`src/rtl/ps2_movement_decoder.sv`:
```
`default_nettype none
// +----------------------------------------------------------------------------+
// | Module : ps2_movement_decoder                                              |
// | Desc   : PS/2 keyboard receiver that tracks make/break codes of the arrow  |
// |          keys and holds four movement flags for player_updater. Also      |
// |          exposes the last good byte and a frame-error strobe for debug.   |
// |          Optional macro PS2_WASD_EN adds W/A/S/D as aliases of the arrows.|
// | Rev    : 1.0  initial release                                              |
// +----------------------------------------------------------------------------+
module ps2_movement_decoder #(
  parameter int TIMEOUT_CYCLES = 50000
) (
  input  logic       clock,
  input  logic       resetn,
  input  logic       ps2_clk,
  input  logic       ps2_dat,
  output logic       turn_right,
  output logic       turn_left,
  output logic       move_forward,
  output logic       move_backward,
  output logic [7:0] scan_code,
  output logic       scan_valid,
  output logic       frame_error
);

  localparam int             CW      = $clog2(TIMEOUT_CYCLES + 1);
  localparam logic [CW-1:0]  TO_LAST = CW'(TIMEOUT_CYCLES - 1);

  localparam logic [1:0] S_IDLE   = 2'd0;
  localparam logic [1:0] S_DATA   = 2'd1;
  localparam logic [1:0] S_PARITY = 2'd2;
  localparam logic [1:0] S_STOP   = 2'd3;

  // Held-bit / movement vector layout
  localparam int B_RIGHT = 0;
  localparam int B_LEFT  = 1;
  localparam int B_FWD   = 2;
  localparam int B_BACK  = 3;

  logic [1:0]    r_clk_sync;
  logic [1:0]    r_dat_sync;
  logic          r_clk_last;
  logic          w_edge;
  logic          w_bit;

  logic [1:0]    r_state;
  logic [1:0]    w_state_next;
  logic [7:0]    r_shift;
  logic [2:0]    r_bitcnt;
  logic          r_parity;
  logic [CW-1:0] r_to_cnt;
  logic          w_timeout;
  logic          w_frame_ok;
  logic          w_frame_bad;

  logic [7:0]    r_scan_code;
  logic          r_scan_valid;
  logic          r_frame_error;

  logic          r_ext;
  logic          r_brk;
  logic          w_ext_next;
  logic          w_brk_next;
  logic [3:0]    r_held_arrow;
  logic [3:0]    w_arrow_next;
`ifdef PS2_WASD_EN
  logic [3:0]    r_held_letter;
  logic [3:0]    w_letter_next;
`endif
  logic [3:0]    w_moves_next;
  logic [3:0]    r_moves;

  // Two-flop synchronisers; idle level of the PS/2 lines is high, so reset to 1
  // to avoid a phantom falling edge after reset release.
  always_ff @(posedge clock or negedge resetn) begin
    if (!resetn) begin
      r_clk_sync <= 2'b11;
      r_dat_sync <= 2'b11;
      r_clk_last <= 1'b1;
    end else begin
      r_clk_sync <= {r_clk_sync[0], ps2_clk};
      r_dat_sync <= {r_dat_sync[0], ps2_dat};
      r_clk_last <= r_clk_sync[1];
    end
  end

  assign w_edge = r_clk_last & ~r_clk_sync[1];
  assign w_bit  = r_dat_sync[1];

  // A PS/2 edge in the same cycle as the timeout keeps the frame alive.
  assign w_timeout = (r_state != S_IDLE) && !w_edge && (r_to_cnt == TO_LAST);

  // FSM state register
  always_ff @(posedge clock or negedge resetn) begin
    if (!resetn) begin
      r_state <= S_IDLE;
    end else begin
      r_state <= w_state_next;
    end
  end

  // FSM next-state logic: one step per PS/2 falling edge
  always_comb begin
    w_state_next = r_state;
    if (w_timeout) begin
      w_state_next = S_IDLE;
    end else if (w_edge) begin
      case (r_state)
        S_IDLE:   if (!w_bit) w_state_next = S_DATA;
        S_DATA:   if (r_bitcnt == 3'd7) w_state_next = S_PARITY;
        S_PARITY: w_state_next = S_STOP;
        S_STOP:   w_state_next = S_IDLE;
        default:  w_state_next = S_IDLE;
      endcase
    end
  end

  // FSM outputs: frame verdict at the stop bit (odd parity over data+parity, stop=1)
  always_comb begin
    w_frame_ok  = 1'b0;
    w_frame_bad = w_timeout;
    if (w_edge && (r_state == S_STOP)) begin
      if ((^{r_shift, r_parity}) && w_bit) begin
        w_frame_ok = 1'b1;
      end else begin
        w_frame_bad = 1'b1;
      end
    end
  end

  // Frame datapath: LSB-first shift register, bit counter and parity capture
  always_ff @(posedge clock or negedge resetn) begin
    if (!resetn) begin
      r_shift  <= 8'h00;
      r_bitcnt <= 3'd0;
      r_parity <= 1'b0;
    end else if (w_edge) begin
      case (r_state)
        S_IDLE: r_bitcnt <= 3'd0;
        S_DATA: begin
          r_shift  <= {w_bit, r_shift[7:1]};
          r_bitcnt <= r_bitcnt + 3'd1;
        end
        S_PARITY: r_parity <= w_bit;
        default: ;
      endcase
    end
  end

  // Inactivity counter: cleared on every edge and while idle, saturates at the limit
  always_ff @(posedge clock or negedge resetn) begin
    if (!resetn) begin
      r_to_cnt <= '0;
    end else if ((r_state == S_IDLE) || w_edge) begin
      r_to_cnt <= '0;
    end else if (r_to_cnt != TO_LAST) begin
      r_to_cnt <= r_to_cnt + 1'b1;
    end
  end

  // Registered byte output and one-cycle strobes
  always_ff @(posedge clock or negedge resetn) begin
    if (!resetn) begin
      r_scan_code   <= 8'h00;
      r_scan_valid  <= 1'b0;
      r_frame_error <= 1'b0;
    end else begin
      r_scan_valid  <= w_frame_ok;
      r_frame_error <= w_frame_bad;
      if (w_frame_ok) begin
        r_scan_code <= r_shift;
      end
    end
  end

  // Make/break decoder, evaluated in the cycle scan_valid is high
  always_comb begin
    w_ext_next   = r_ext;
    w_brk_next   = r_brk;
    w_arrow_next = r_held_arrow;
`ifdef PS2_WASD_EN
    w_letter_next = r_held_letter;
`endif
    if (r_frame_error) begin
      w_ext_next = 1'b0;
      w_brk_next = 1'b0;
    end else if (r_scan_valid) begin
      case (r_scan_code)
        8'hE0: w_ext_next = 1'b1;
        8'hF0: w_brk_next = 1'b1;
        default: begin
          if (r_ext) begin
            case (r_scan_code)
              8'h74:   w_arrow_next[B_RIGHT] = ~r_brk;
              8'h6B:   w_arrow_next[B_LEFT]  = ~r_brk;
              8'h75:   w_arrow_next[B_FWD]   = ~r_brk;
              8'h72:   w_arrow_next[B_BACK]  = ~r_brk;
              default: ;
            endcase
          end
`ifdef PS2_WASD_EN
          else begin
            case (r_scan_code)
              8'h23:   w_letter_next[B_RIGHT] = ~r_brk;
              8'h1C:   w_letter_next[B_LEFT]  = ~r_brk;
              8'h1D:   w_letter_next[B_FWD]   = ~r_brk;
              8'h1B:   w_letter_next[B_BACK]  = ~r_brk;
              default: ;
            endcase
          end
`endif
          w_ext_next = 1'b0;
          w_brk_next = 1'b0;
        end
      endcase
    end
`ifdef PS2_WASD_EN
    w_moves_next = w_arrow_next | w_letter_next;
`else
    w_moves_next = w_arrow_next;
`endif
  end

  // Prefix flags, held bits and registered movement outputs
  always_ff @(posedge clock or negedge resetn) begin
    if (!resetn) begin
      r_ext         <= 1'b0;
      r_brk         <= 1'b0;
      r_held_arrow  <= 4'h0;
`ifdef PS2_WASD_EN
      r_held_letter <= 4'h0;
`endif
      r_moves       <= 4'h0;
    end else begin
      r_ext         <= w_ext_next;
      r_brk         <= w_brk_next;
      r_held_arrow  <= w_arrow_next;
`ifdef PS2_WASD_EN
      r_held_letter <= w_letter_next;
`endif
      r_moves       <= w_moves_next;
    end
  end

  assign turn_right    = r_moves[B_RIGHT];
  assign turn_left     = r_moves[B_LEFT];
  assign move_forward  = r_moves[B_FWD];
  assign move_backward = r_moves[B_BACK];
  assign scan_code     = r_scan_code;
  assign scan_valid    = r_scan_valid;
  assign frame_error   = r_frame_error;

endmodule
`default_nettype wire

```
`config.mk`:
```
export PLATFORM = ihp-sg13g2
export DESIGN_NAME = ps2_movement_decoder
export DESIGN_NICKNAME = d
export VERILOG_FILES = /design/src/rtl/ps2_movement_decoder.sv
export SDC_FILE = /design/constraint.sdc
export NUM_CORES = 1
export LEC_CHECK = 0
export ABC_AREA = 1
export BUFFER_PORTS_ARGS = -buffer_cell sg13g2_buf_4
export CAP_MARGIN = 30
export CORE_AREA = 18 18 128 131
export DETAILED_ROUTE_END_ITERATION = 8
export DIE_AREA = 0 0 146 149
export PLACE_DENSITY = 0.58
export SKIP_CTS_REPAIR_TIMING = 1
export SLEW_MARGIN = 20
export SYNTH_ARGS = -nofsm -noshare
export SYNTH_HDL_FRONTEND = slang
export SYNTH_SLANG_ARGS = --single-unit
```
`constraint.sdc`:
```
create_clock -name clock -period 3.45 [get_ports clock]
set_clock_uncertainty 0.1 [all_clocks]
set_input_delay 0.345 -clock clock [delete_from_list [all_inputs] [get_ports clock]]
set_output_delay 0.345 -clock clock [all_outputs]
set_load 0.05 [all_outputs]
```
==> metrics.txt, run 1 <==
Metal2 WL 3.05 mm; R2R Path Start r_to_cnt[0]; Worst Path Buf+Inv 0; first-pass GRT wire length 9.73 mm; post-layout util 0.387; Worst path slowest cell nand4_1; Starting Density 0.346; Setup violations, final 0; Worst-path clk slew 0.05 ns; setup TNS 0 ns; Placed Cells 275; CTS root buf buf_4; Clock Latency Late Sink 0.23 ns; Rows 29; Metal3 WL 2.63 mm; CTS tree done; CP max stage delay 0.29 ns; vias in the first global route 1740; most common library cell in the layout ignoring fill and taps dfrbpq_1; grt total ovfl 0; Max Fclk 0.631 GHz; Hold EP r_clk_sync[1]; Core ar. 12000 um2; hold path cells 0; DP HPWL 4.38 mm; post-route clock period utilization 0.459; die height 149 um; crit path cell chain nand3_1 > nor3_2 > nand4_1 > nor3_2 > nand4_1 > nand2_1 > nand2_1 > nor2b_1; static leakage 473 nW; multi-input logic area 1450 um2; final hold violation count 0; mean post-synth cell area 16.9 um2; CTS Buf Count 9; Antenna Cells 0; Warnings, synthesis 1; Mapped Cells 246; die area 21800 um2; fin nets 290; Post-Syn Area 4150 um2; Worst EP arrival 1.59 ns; WL per Instance 19.9 um; Max rail drop VDD 4.98 mV; fin cells 289; R2R Path End r_to_cnt[15]; unrepaired setup endpoints after global routing no; CP delay by family, top simple AND/OR/NAND/NOR gates; Reg area 2500 um2; CP startpoint kind register; Top Metal Used Metal4; WP depth 8; Synth area leaders dfrbpq_1 (60%), nand2_1 (7.0%), o21ai_1 (6.1%), inv_1 (4.6%), nor2_1 (3.8%); worst-case reg-to-reg path depth 8; Slew HR 0.889; Hold Path Class register to register; Chip Width 146 um; Crit. End Element register; gpl congestion 0.463; Clock Sinks 51; htree depth 3; Area Growth Syn to Fin 11.8%; share of the synthesized area in the top cell type 0.602; Max Root-Sink Buffers 2; Tightest Pin Transition 0.277 ns; Via Count 1644; DRT Wirelength 5.74 mm; hold path start r_clk_sync[0]; max cap viols 0; status complete, no violations; gr usage total 0.0401; share of cells above drive strength 1 0.111; Req. time, crit path 3.46 ns; cell area power density 345 nW/um2; Ports 18; Synth area leader dfrbpq_1; Fill cells 778; max-fanout violation count 0; Critical Path Fanout Max 6; Distinct cells, synth 21; Max Transition Viols Final 0; R2R Setup Slk 1.87 ns; DRC Markers 0; largest net degree at the start of global routing 9; DRT iter0 DRCs 82; Metal4 wire length 56 um; Port Buffers 17; # Taps 0; min cycle time layout 1.58 ns; count of state elements after synthesis 51; register area share after synthesis 0.602; DR pass1 iterations 4; Routed Antenna Nets 0; Critical Setup Path Class register to register; syn nets 250; vias per std cell 5.69; initial antenna violation count 0; most frequent cells in the layout dfrbpq_1 (51), inv_1 (40), nand2_1 (40)
==> logic make-up after synthesis <==
group                     Yosys count  synth area share
AOI/OAI and AO/OA                  43            0.0974
xor gates and xnor gates           10            0.0350
buffers and inverters              37            0.0494
DFF                                51             0.602
muxes                               1           0.00437
and+or+nand+nor                   104             0.212
==> worst register-to-register path, stage delays in order, from the launching register on <==
cell      delay [ns]
dfrbpq_1        0.23
nand3_1         0.16
nor3_2          0.20
nand4_1         0.29
nor3_2          0.18
nand4_1         0.15
nand2_1         0.06
nand2_1         0.05
nor2b_1         0.06
==> cells in the mapped netlist (all sizes together) <==
| cell | instances |
|---|---|
| dfrbpq | 51 |
| nand2 | 40 |
| inv | 35 |
| o21ai | 28 |
| nor2 | 22 |
| nor3 | 16 |
| a21oi | 12 |
| nand4 | 9 |
| nor2b | 7 |
| xnor2 | 7 |
| nand3 | 6 |
| nor4 | 3 |
| xor2 | 3 |
| a21o | 2 |
| buf | 2 |
| a22oi | 1 |
| and2 | 1 |
| mux2 | 1 |
==> state kept, by name (all words and copies together) (netlist names), 2 cells and up <==
name        count
r_bitcnt        3
scan_code       8
r_dat_sync      2
r_to_cnt       16
r_shift         8
r_moves         4
r_clk_sync      2
r_state         2
==> through the flow <==
step,hold slack [ns],instance area [um2],worst slack (ns),total power [mW]
4_1_cts,0.0983,4640,1.84,1.62
5_1_grt,0.0976,4640,1.67,1.69
3_5_place_dp,0.0842,4490,1.87,1.40
3_3_place_gp,0.0847,4490,1.89,1.39
2_1_floorplan,0.0836,4150,2.08,1.29
6_report,0.0977,4640,1.87,1.60
==> where the power goes <==
part | total, mW | switching [mW] | internal [mW]
Sequential | 1.03 | 0.0672 | 0.962
Combinational | 0.350 | 0.205 | 0.145
Clock | 0.225 | 0.124 | 0.100
Total | 1.60 | 0.396 | 1.21
==> area by class of cell <==
| cell class | instances | area share |
|---|---|---|
| sequential | 51 | 0.538 |
| multi-input combinational | 158 | 0.312 |
| timing repair buffer | 31 | 0.0750 |
| inverter | 35 | 0.0410 |
| clock buffer | 9 | 0.0281 |
| clock inverter | 5 | 0.00586 |
==> layer usage <==
| layer | vias to the layer above | track usage |
|---|---|---|
| Metal3 | 7 | 0.0635 |
| Metal2 | 702 | 0.102 |
| Metal1 | 935 | - |
| Metal5 | - | 0 |
| Metal4 | 0 | 0 |
==> how the worst max path moves through the flow <==
stage	endpoint	startpoint	slack (ns)
after floorplan	r_to_cnt[15]	r_to_cnt[0]	2.08
after global placement	r_to_cnt[15]	r_to_cnt[0]	1.89
after detailed placement	r_to_cnt[15]	r_to_cnt[0]	1.87
after CTS	r_to_cnt[15]	r_to_cnt[0]	1.84
after global routing	r_to_cnt[15]	r_to_cnt[0]	1.67
final	r_to_cnt[15]	r_to_cnt[0]	1.87
Power figures use the tool's default switching activity.
==> run 2: changes to the inputs <==
--- a/config.mk
+++ b/config.mk
@@ -5,13 +5,13 @@
 export SDC_FILE = /design/constraint.sdc
 export NUM_CORES = 1
 export LEC_CHECK = 0
-export ABC_AREA = 1
+export ABC_AREA = 0
 export BUFFER_PORTS_ARGS = -buffer_cell sg13g2_buf_4
 export CAP_MARGIN = 30
-export CORE_AREA = 18 18 128 131
+export CORE_AREA = 18 18 131 134
 export DETAILED_ROUTE_END_ITERATION = 8
-export DIE_AREA = 0 0 146 149
-export PLACE_DENSITY = 0.58
+export DIE_AREA = 0 0 149 152
+export PLACE_DENSITY = 0.6
 export SKIP_CTS_REPAIR_TIMING = 1
 export SLEW_MARGIN = 20
 export SYNTH_ARGS = -nofsm -noshare
==> constraint.sdc (replaced) <==
create_clock -name clock -period 1.3 [get_ports clock]
set_clock_uncertainty 0.1 [all_clocks]
set_input_delay 0.13 -clock clock [delete_from_list [all_inputs] [get_ports clock]]
set_output_delay 0.13 -clock clock [all_outputs]
set_load 0.05 [all_outputs]
==> run 2 against run 1 <==
Effect of this change: clock power grew to 2.7 times the previous value; sequential power is 130% higher; non-clock buffer count is 23 higher; largest power group unchanged; critical path depth is 3 lower; hold slack worse by 0.00061 ns; setup slack worse by 1.8 ns; combinational power is 40% higher; design area is 8.3% higher; via count is 0.12% higher; flip-flop and latch count stayed put; register-to-register slack worse by 1.8 ns; critical path type unchanged; power is 120% higher.
==> metrics.txt, run 2 <==
Hold Path Class register to register; Slew HR 0.910 (+0.0207); Antenna Cells 0 (unchanged); DR pass1 iterations 4 (unchanged); mean post-synth cell area 19.6 um2 (+16%); Clock Sinks 51 (unchanged); Via Count 1646 (+0.12%); Top reg by flops r_to_cnt; # Taps 0 (unchanged); max reg flops 16 (unchanged); post-route clock period utilization 0.957 (+0.497); CP startpoint kind register; vias in the first global route 1703 (-2.1%); Max Fclk 0.804 GHz (+27%); Port Buffers 17 (unchanged); Routed Antenna Nets 0 (unchanged); DRT Wirelength 6.16 mm (+7.2%); vias per std cell 5.80 (+1.9%); most instantiated cells after synthesis dfrbpq_1 (51), nor2_1 (22), mux2_1 (20); WL per Instance 21.7 um (+9.1%); Req. time, crit path 1.32 ns (-2.14 ns); Starting Density 0.343 (-0.00303); fin nets 285 (-1.7%); CTS root buf buf_4; Area Growth Syn to Fin 15.1%; post-layout util 0.395 (+0.00770); Synth area leaders dfrbpq_1 (57%), mux2_1 (8.3%), xnor2_1 (5.3%), nor2_1 (3.7%), o21ai_1 (3.3%); Warnings, synthesis 1 (unchanged); share of cells above drive strength 1 0.144 (+0.0336); max cap viols 0 (unchanged); Ports 18 (unchanged); Post-Syn Area 4370 um2 (+5.2%); htree depth 3 (unchanged); Clock Latency Late Sink 0.23 ns (about the same); Fill cells 787 (+1.2%); Post-synth top flop dfrbpq_1; Placed Cells 263 (-4.4%); unrepaired setup endpoints after global routing yes; most common library cell in the layout ignoring fill and taps dfrbpq_1; Max Transition Viols Final 0 (unchanged); Reg area 2500 um2 (unchanged); Mapped Cells 223 (-9.3%); status complete, no violations; most frequent cells in the layout dfrbpq_1 (51), buf_1 (29), buf_4 (27); Synth area leader dfrbpq_1; Critical Setup Path Class register to register; first-pass GRT wire length 10.4 mm (+7.0%); DP HPWL 4.68 mm (+6.8%); static leakage 505 nW (+6.6%); Max rail drop VDD 5.19 mV (+4.2%); hold slack final 0.0971 ns (-0.000609 ns); CTS tree done; Worst-path clk slew 0.05 ns (about the same); DRC Markers 0 (unchanged); Rows 30 (+3.4%); share of the synthesized area in the top cell type 0.572 (-0.0300); min cycle time layout 1.24 ns (-0.341 ns); DRT iter0 DRCs 81 (-1.2%); gr usage total 0.0412 (+0.00107); count of state elements after synthesis 51 (unchanged); Distinct cells, synth 30 (+43%); fin cells 284 (-1.7%); gpl congestion 0.450 (-3.0%); Core ar. 12700 um2 (+6.2%); die area 22600 um2 (+4.1%); syn nets 227 (-9.2%); Tightest Pin Transition 0.225 ns (-0.0520 ns); Chip Width 149 um (+2.1%); Max Root-Sink Buffers 2 (unchanged); multi-input logic area 1740 um2 (+20%); CTS Buf Count 9 (unchanged); max-fanout violation count 0 (unchanged); Worst EP arrival 1.26 ns (-0.33 ns); final hold violation count 0 (unchanged); Setup violations, final 0 (unchanged); grt total ovfl 0 (unchanged); largest net degree at the start of global routing 9 (unchanged); register area share after synthesis 0.572 (-0.0300); initial antenna violation count 0 (unchanged); Crit. End Element register; Critical Path Fanout Max 3 (-3); cell area power density 696 nW/um2 (+100%); die height 152 um (+2.0%); most frequent cell after synthesis dfrbpq_1
-- run 2: where the power goes --
group	switching, mW	internal, mW
Combinational	0.220	0.269
Sequential	0.0874	2.32
Clock	0.338	0.267
-- run 2: logic make-up after synthesis --
logic type                share of synthesized area
muxes                                        0.0922
DFF                                           0.572
buffers and inverters                        0.0361
xor gates and xnor gates                     0.0631
AOI/OAI and AO/OA                            0.0531
and+or+nand+nor                               0.184
-- run 2: final timing paths --
| check | start | endpoint | slack, ns | depth (start not counted) |
|---|---|---|---|---|
| max | scan_code[6] | r_moves[1] | 0.06 | 5 |
| min | r_dat_sync[0] | r_dat_sync[1] | 0.1 | 0 |
| max reg2reg | scan_code[6] | r_moves[1] | 0.06 | 5 |
| min reg2reg | r_dat_sync[0] | r_dat_sync[1] | 0.1 | 0 |
| max in group asynchronous | resetn | r_to_cnt[12] | 0.35 | 4 |
| min in group asynchronous | resetn | r_dat_sync[0] | 0.38 | 2 |
-- run 2: final cells by class --
cell class / count / area share
Sequential cell: 51 / 0.497
Inverter: 13 / 0.0144
Clock inverter: 5 / 0.00541
Clock buffer: 9 / 0.0260
Timing Repair Buffer: 54 / 0.111
Multi-Input combinational cell: 152 / 0.347
-- run 2: worst max-delay path, stage by stage (launching register included) --
cell      delay [ns]
dfrbpq_1        0.21
nand3b_1        0.19
nor3_2          0.16
nand3b_1        0.15
nor3_1          0.15
mux2_1          0.18
-- run 2: metrics by stage --
stage | TNS, ns | power (mW) | instance area (um2) | setup slack, ns
2_1_floorplan | 0 | 2.76 | 4370 | 0.0288
3_3_place_gp | 0 | 2.92 | 4760 | 0.0746
3_5_place_dp | 0 | 2.93 | 4760 | 0.0680
4_1_cts | 0 | 3.53 | 4920 | 0.0359
5_1_grt | -0.0292 | 3.66 | 5030 | -0.0249
6_report | 0 | 3.50 | 5030 | 0.0564
-- run 2: metal layers --
layer / vias to the layer above / GRT usage / wire length [um] / part of all wire
Metal1: 917 / - / - / -
Metal4: 0 / 0 / 86 / 0.014
Metal3: 22 / 0.0647 / 2740 / 0.45
Metal5: - / 0 / 0 / 0
Metal2: 707 / 0.104 / 3330 / 0.54
==> run 3: changes to the inputs <==
--- a/config.mk
+++ b/config.mk
@@ -9,9 +9,11 @@
 export BUFFER_PORTS_ARGS = -buffer_cell sg13g2_buf_4
 export CAP_MARGIN = 30
 export CORE_AREA = 18 18 131 134
+export CTS_BUF_LIST = sg13g2_buf_4 sg13g2_buf_8
 export DETAILED_ROUTE_END_ITERATION = 8
 export DIE_AREA = 0 0 149 152
 export PLACE_DENSITY = 0.6
+export REMOVE_ABC_BUFFERS = 1
 export SKIP_CTS_REPAIR_TIMING = 1
 export SLEW_MARGIN = 20
 export SYNTH_ARGS = -nofsm -noshare
==> run 3 against run 2 <==
Effect of this change: hold slack is essentially flat; sequential power about the same; first-iteration DRC count grew 23%; combinational power fell by 6.1%; routed wire length increased by 0.89%; register-to-register slack hardly changed.
==> metrics.txt, run 3 (same netlist as run 2, synthesis figures left out) <==
Metal2 WL 3.53 mm (+5.9%); Core ar. 12700 um2 (unchanged); Max Fclk 0.803 GHz (about the same); max reg flops 16 (unchanged); DRC Markers 0 (unchanged); CP delay by family, top XOR/XNOR gates; Fill cells 793 (+0.76%); cell area power density 697 nW/um2 (+0.14%); CTS tree done; Critical Setup Path Class register to register; Comb pwr share 0.132 (-0.008); Total Power 3.48 mW (-0.62%); post-route clock period utilization 0.958 (about the same); Worst-path clk slew 0.05 ns (about the same); Worst path slowest cell mux2_2; Ports 18 (unchanged); first-pass GRT wire length 10.6 mm (+1.4%); CTS root buf buf_4; htree depth 3 (unchanged); fin nets 281 (-1.4%); Routed Antenna Nets 0 (unchanged); CP startpoint kind register; gpl congestion 0.452 (+0.44%); hold path start r_clk_sync[0]; Max rail drop VDD 4.60 mV (-11%); DP HPWL 4.68 mm (about the same); Clock Latency Late Sink 0.23 ns (about the same); crit path cell chain xnor2_1 > xnor2_1 > xnor2_1 > mux2_2 > buf_8 > mux2_1; Req. time, crit path 1.31 ns (about the same); static leakage 505 nW (+0.12%); Clock Power Share 0.173 (about the same); Hold Path Class register to register; Reg area 2500 um2 (+0.22%); Setup violations, final 0 (unchanged); Slew HR 0.871 (-0.0390); Internal Power 2.84 mW (-0.59%); Chip Width 149 um (unchanged); max cap viols 0 (unchanged); die height 152 um (unchanged); DR pass1 iterations 4 (unchanged); switch share 0.184 (-0.000272); Metal3 WL 2.64 mm (-3.7%); Tightest Pin Transition 0.323 ns (+0.0979 ns); unrepaired setup endpoints after global routing yes; Max Root-Sink Buffers 2 (unchanged); Area Growth Syn to Fin 14.2%; Clock Sinks 51 (unchanged); R2R Path Start r_shift[0]; Starting Density 0.343 (unchanged); WL per Instance 22.2 um (+2.3%); min cycle time layout 1.24 ns (+0.00118 ns); CP startpoint r_shift[0]; multi-input logic area 1730 um2 (-1.0%); post-layout util 0.392 (-0.00299); share of cells above drive strength 1 0.139 (-0.00508); DRT Wirelength 6.21 mm (+0.89%); final hold violation count 0 (unchanged); gr usage total 0.0408 (-0.000352); DRT iter0 DRCs 100 (+23%); die area 22600 um2 (unchanged); initial antenna violation count 0 (unchanged); Most common cell on crit path xnor2_1; most frequent cells in the layout dfrbpq_1 (48), buf_1 (28), buf_4 (26); setup TNS 0 ns (unchanged); Worst EP arrival 1.26 ns (about the same); Max Transition Viols Final 0 (unchanged); Critical Path Fanout Max 7 (+4); largest net degree at the start of global routing 9 (unchanged); Top reg by flops r_to_cnt; sw power 0.641 mW (-0.77%); Via Count 1611 (-2.1%); grt total ovfl 0 (unchanged); sequential power share 0.695 (+0.008); max-fanout violation count 0 (unchanged); Rows 30 (unchanged); most common library cell in the layout ignoring fill and taps dfrbpq_1; # Taps 0 (unchanged); Metal4 wire length 44 um (-49%); hold slack final 0.0975 ns (+0.000468 ns); CTS Buf Count 9 (unchanged); vias per std cell 5.75 (-0.73%); R2R Setup Slk 0.06 ns (about the same); Crit. End Element register; status complete, no violations; CP max stage delay 0.23 ns (+0.02 ns); vias in the first global route 1735 (+1.9%); Port Buffers 17 (unchanged); Worst Path Buf+Inv 1 (+1); Antenna Cells 0 (unchanged)
-- run 3: cell types whose count changed in the layout (fill, tap and decap cells not counted) --
cell | before | now
buf_2 | 4 | 1
dfrbpq_1 | 51 | 48
dfrbpq_2 | 0 | 3
buf_1 | 29 | 28
buf_4 | 27 | 26
buf_8 | 0 | 1
nor3_1 | 8 | 9
nor3_2 | 2 | 1
nor4_1 | 2 | 3
nor4_2 | 5 | 4
-- run 3: worst paths after layout --
check,cells past startpoint,to
max in group asynchronous,3,scan_code[2]
hold reg to reg,0,r_clk_sync[1]
setup reg to reg,6,scan_code[0]
setup / recovery,6,scan_code[0]
hold / removal,0,r_clk_sync[1]
min in group asynchronous,2,r_to_cnt[11]
-- run 3: power by group through the flow --
stage                     clock network [mW]  registers [mW]  logic [mW]
after global placement                     0            2.44       0.447
after CTS                              0.625            2.41       0.457
final                                  0.602            2.42       0.460
after floorplan                            0            2.43       0.324
after global routing                   0.686            2.43       0.517
after detailed placement                   0            2.44       0.454
-- run 3: stage by stage --
step | cell area (um2) | worst slack, ns | std cells
floorplan | 4290 | -0.0904 | 216
global placement | 4730 | 0.0765 | 259
detailed placement | 4730 | 0.0468 | 259
CTS | 4890 | 0.0243 | 273
global route | 4990 | -0.0347 | 280
finish | 4990 | 0.0552 | 280
-- run 3: final cells by class --
cell class                 count  share of cell area
clock buffer                   9              0.0262
clock inverter                 5             0.00545
inverter                      13              0.0145
multi-input combinational    152               0.346
sequential                    51               0.502
timing repair buffer          50               0.107
-- run 3: metal layers --
metal,part of all wire,up-vias,track usage
Metal5,0,-,0
Metal3,0.42,15,0.0638
Metal1,-,915,-
Metal2,0.57,681,0.103
Metal4,0.0071,0,0
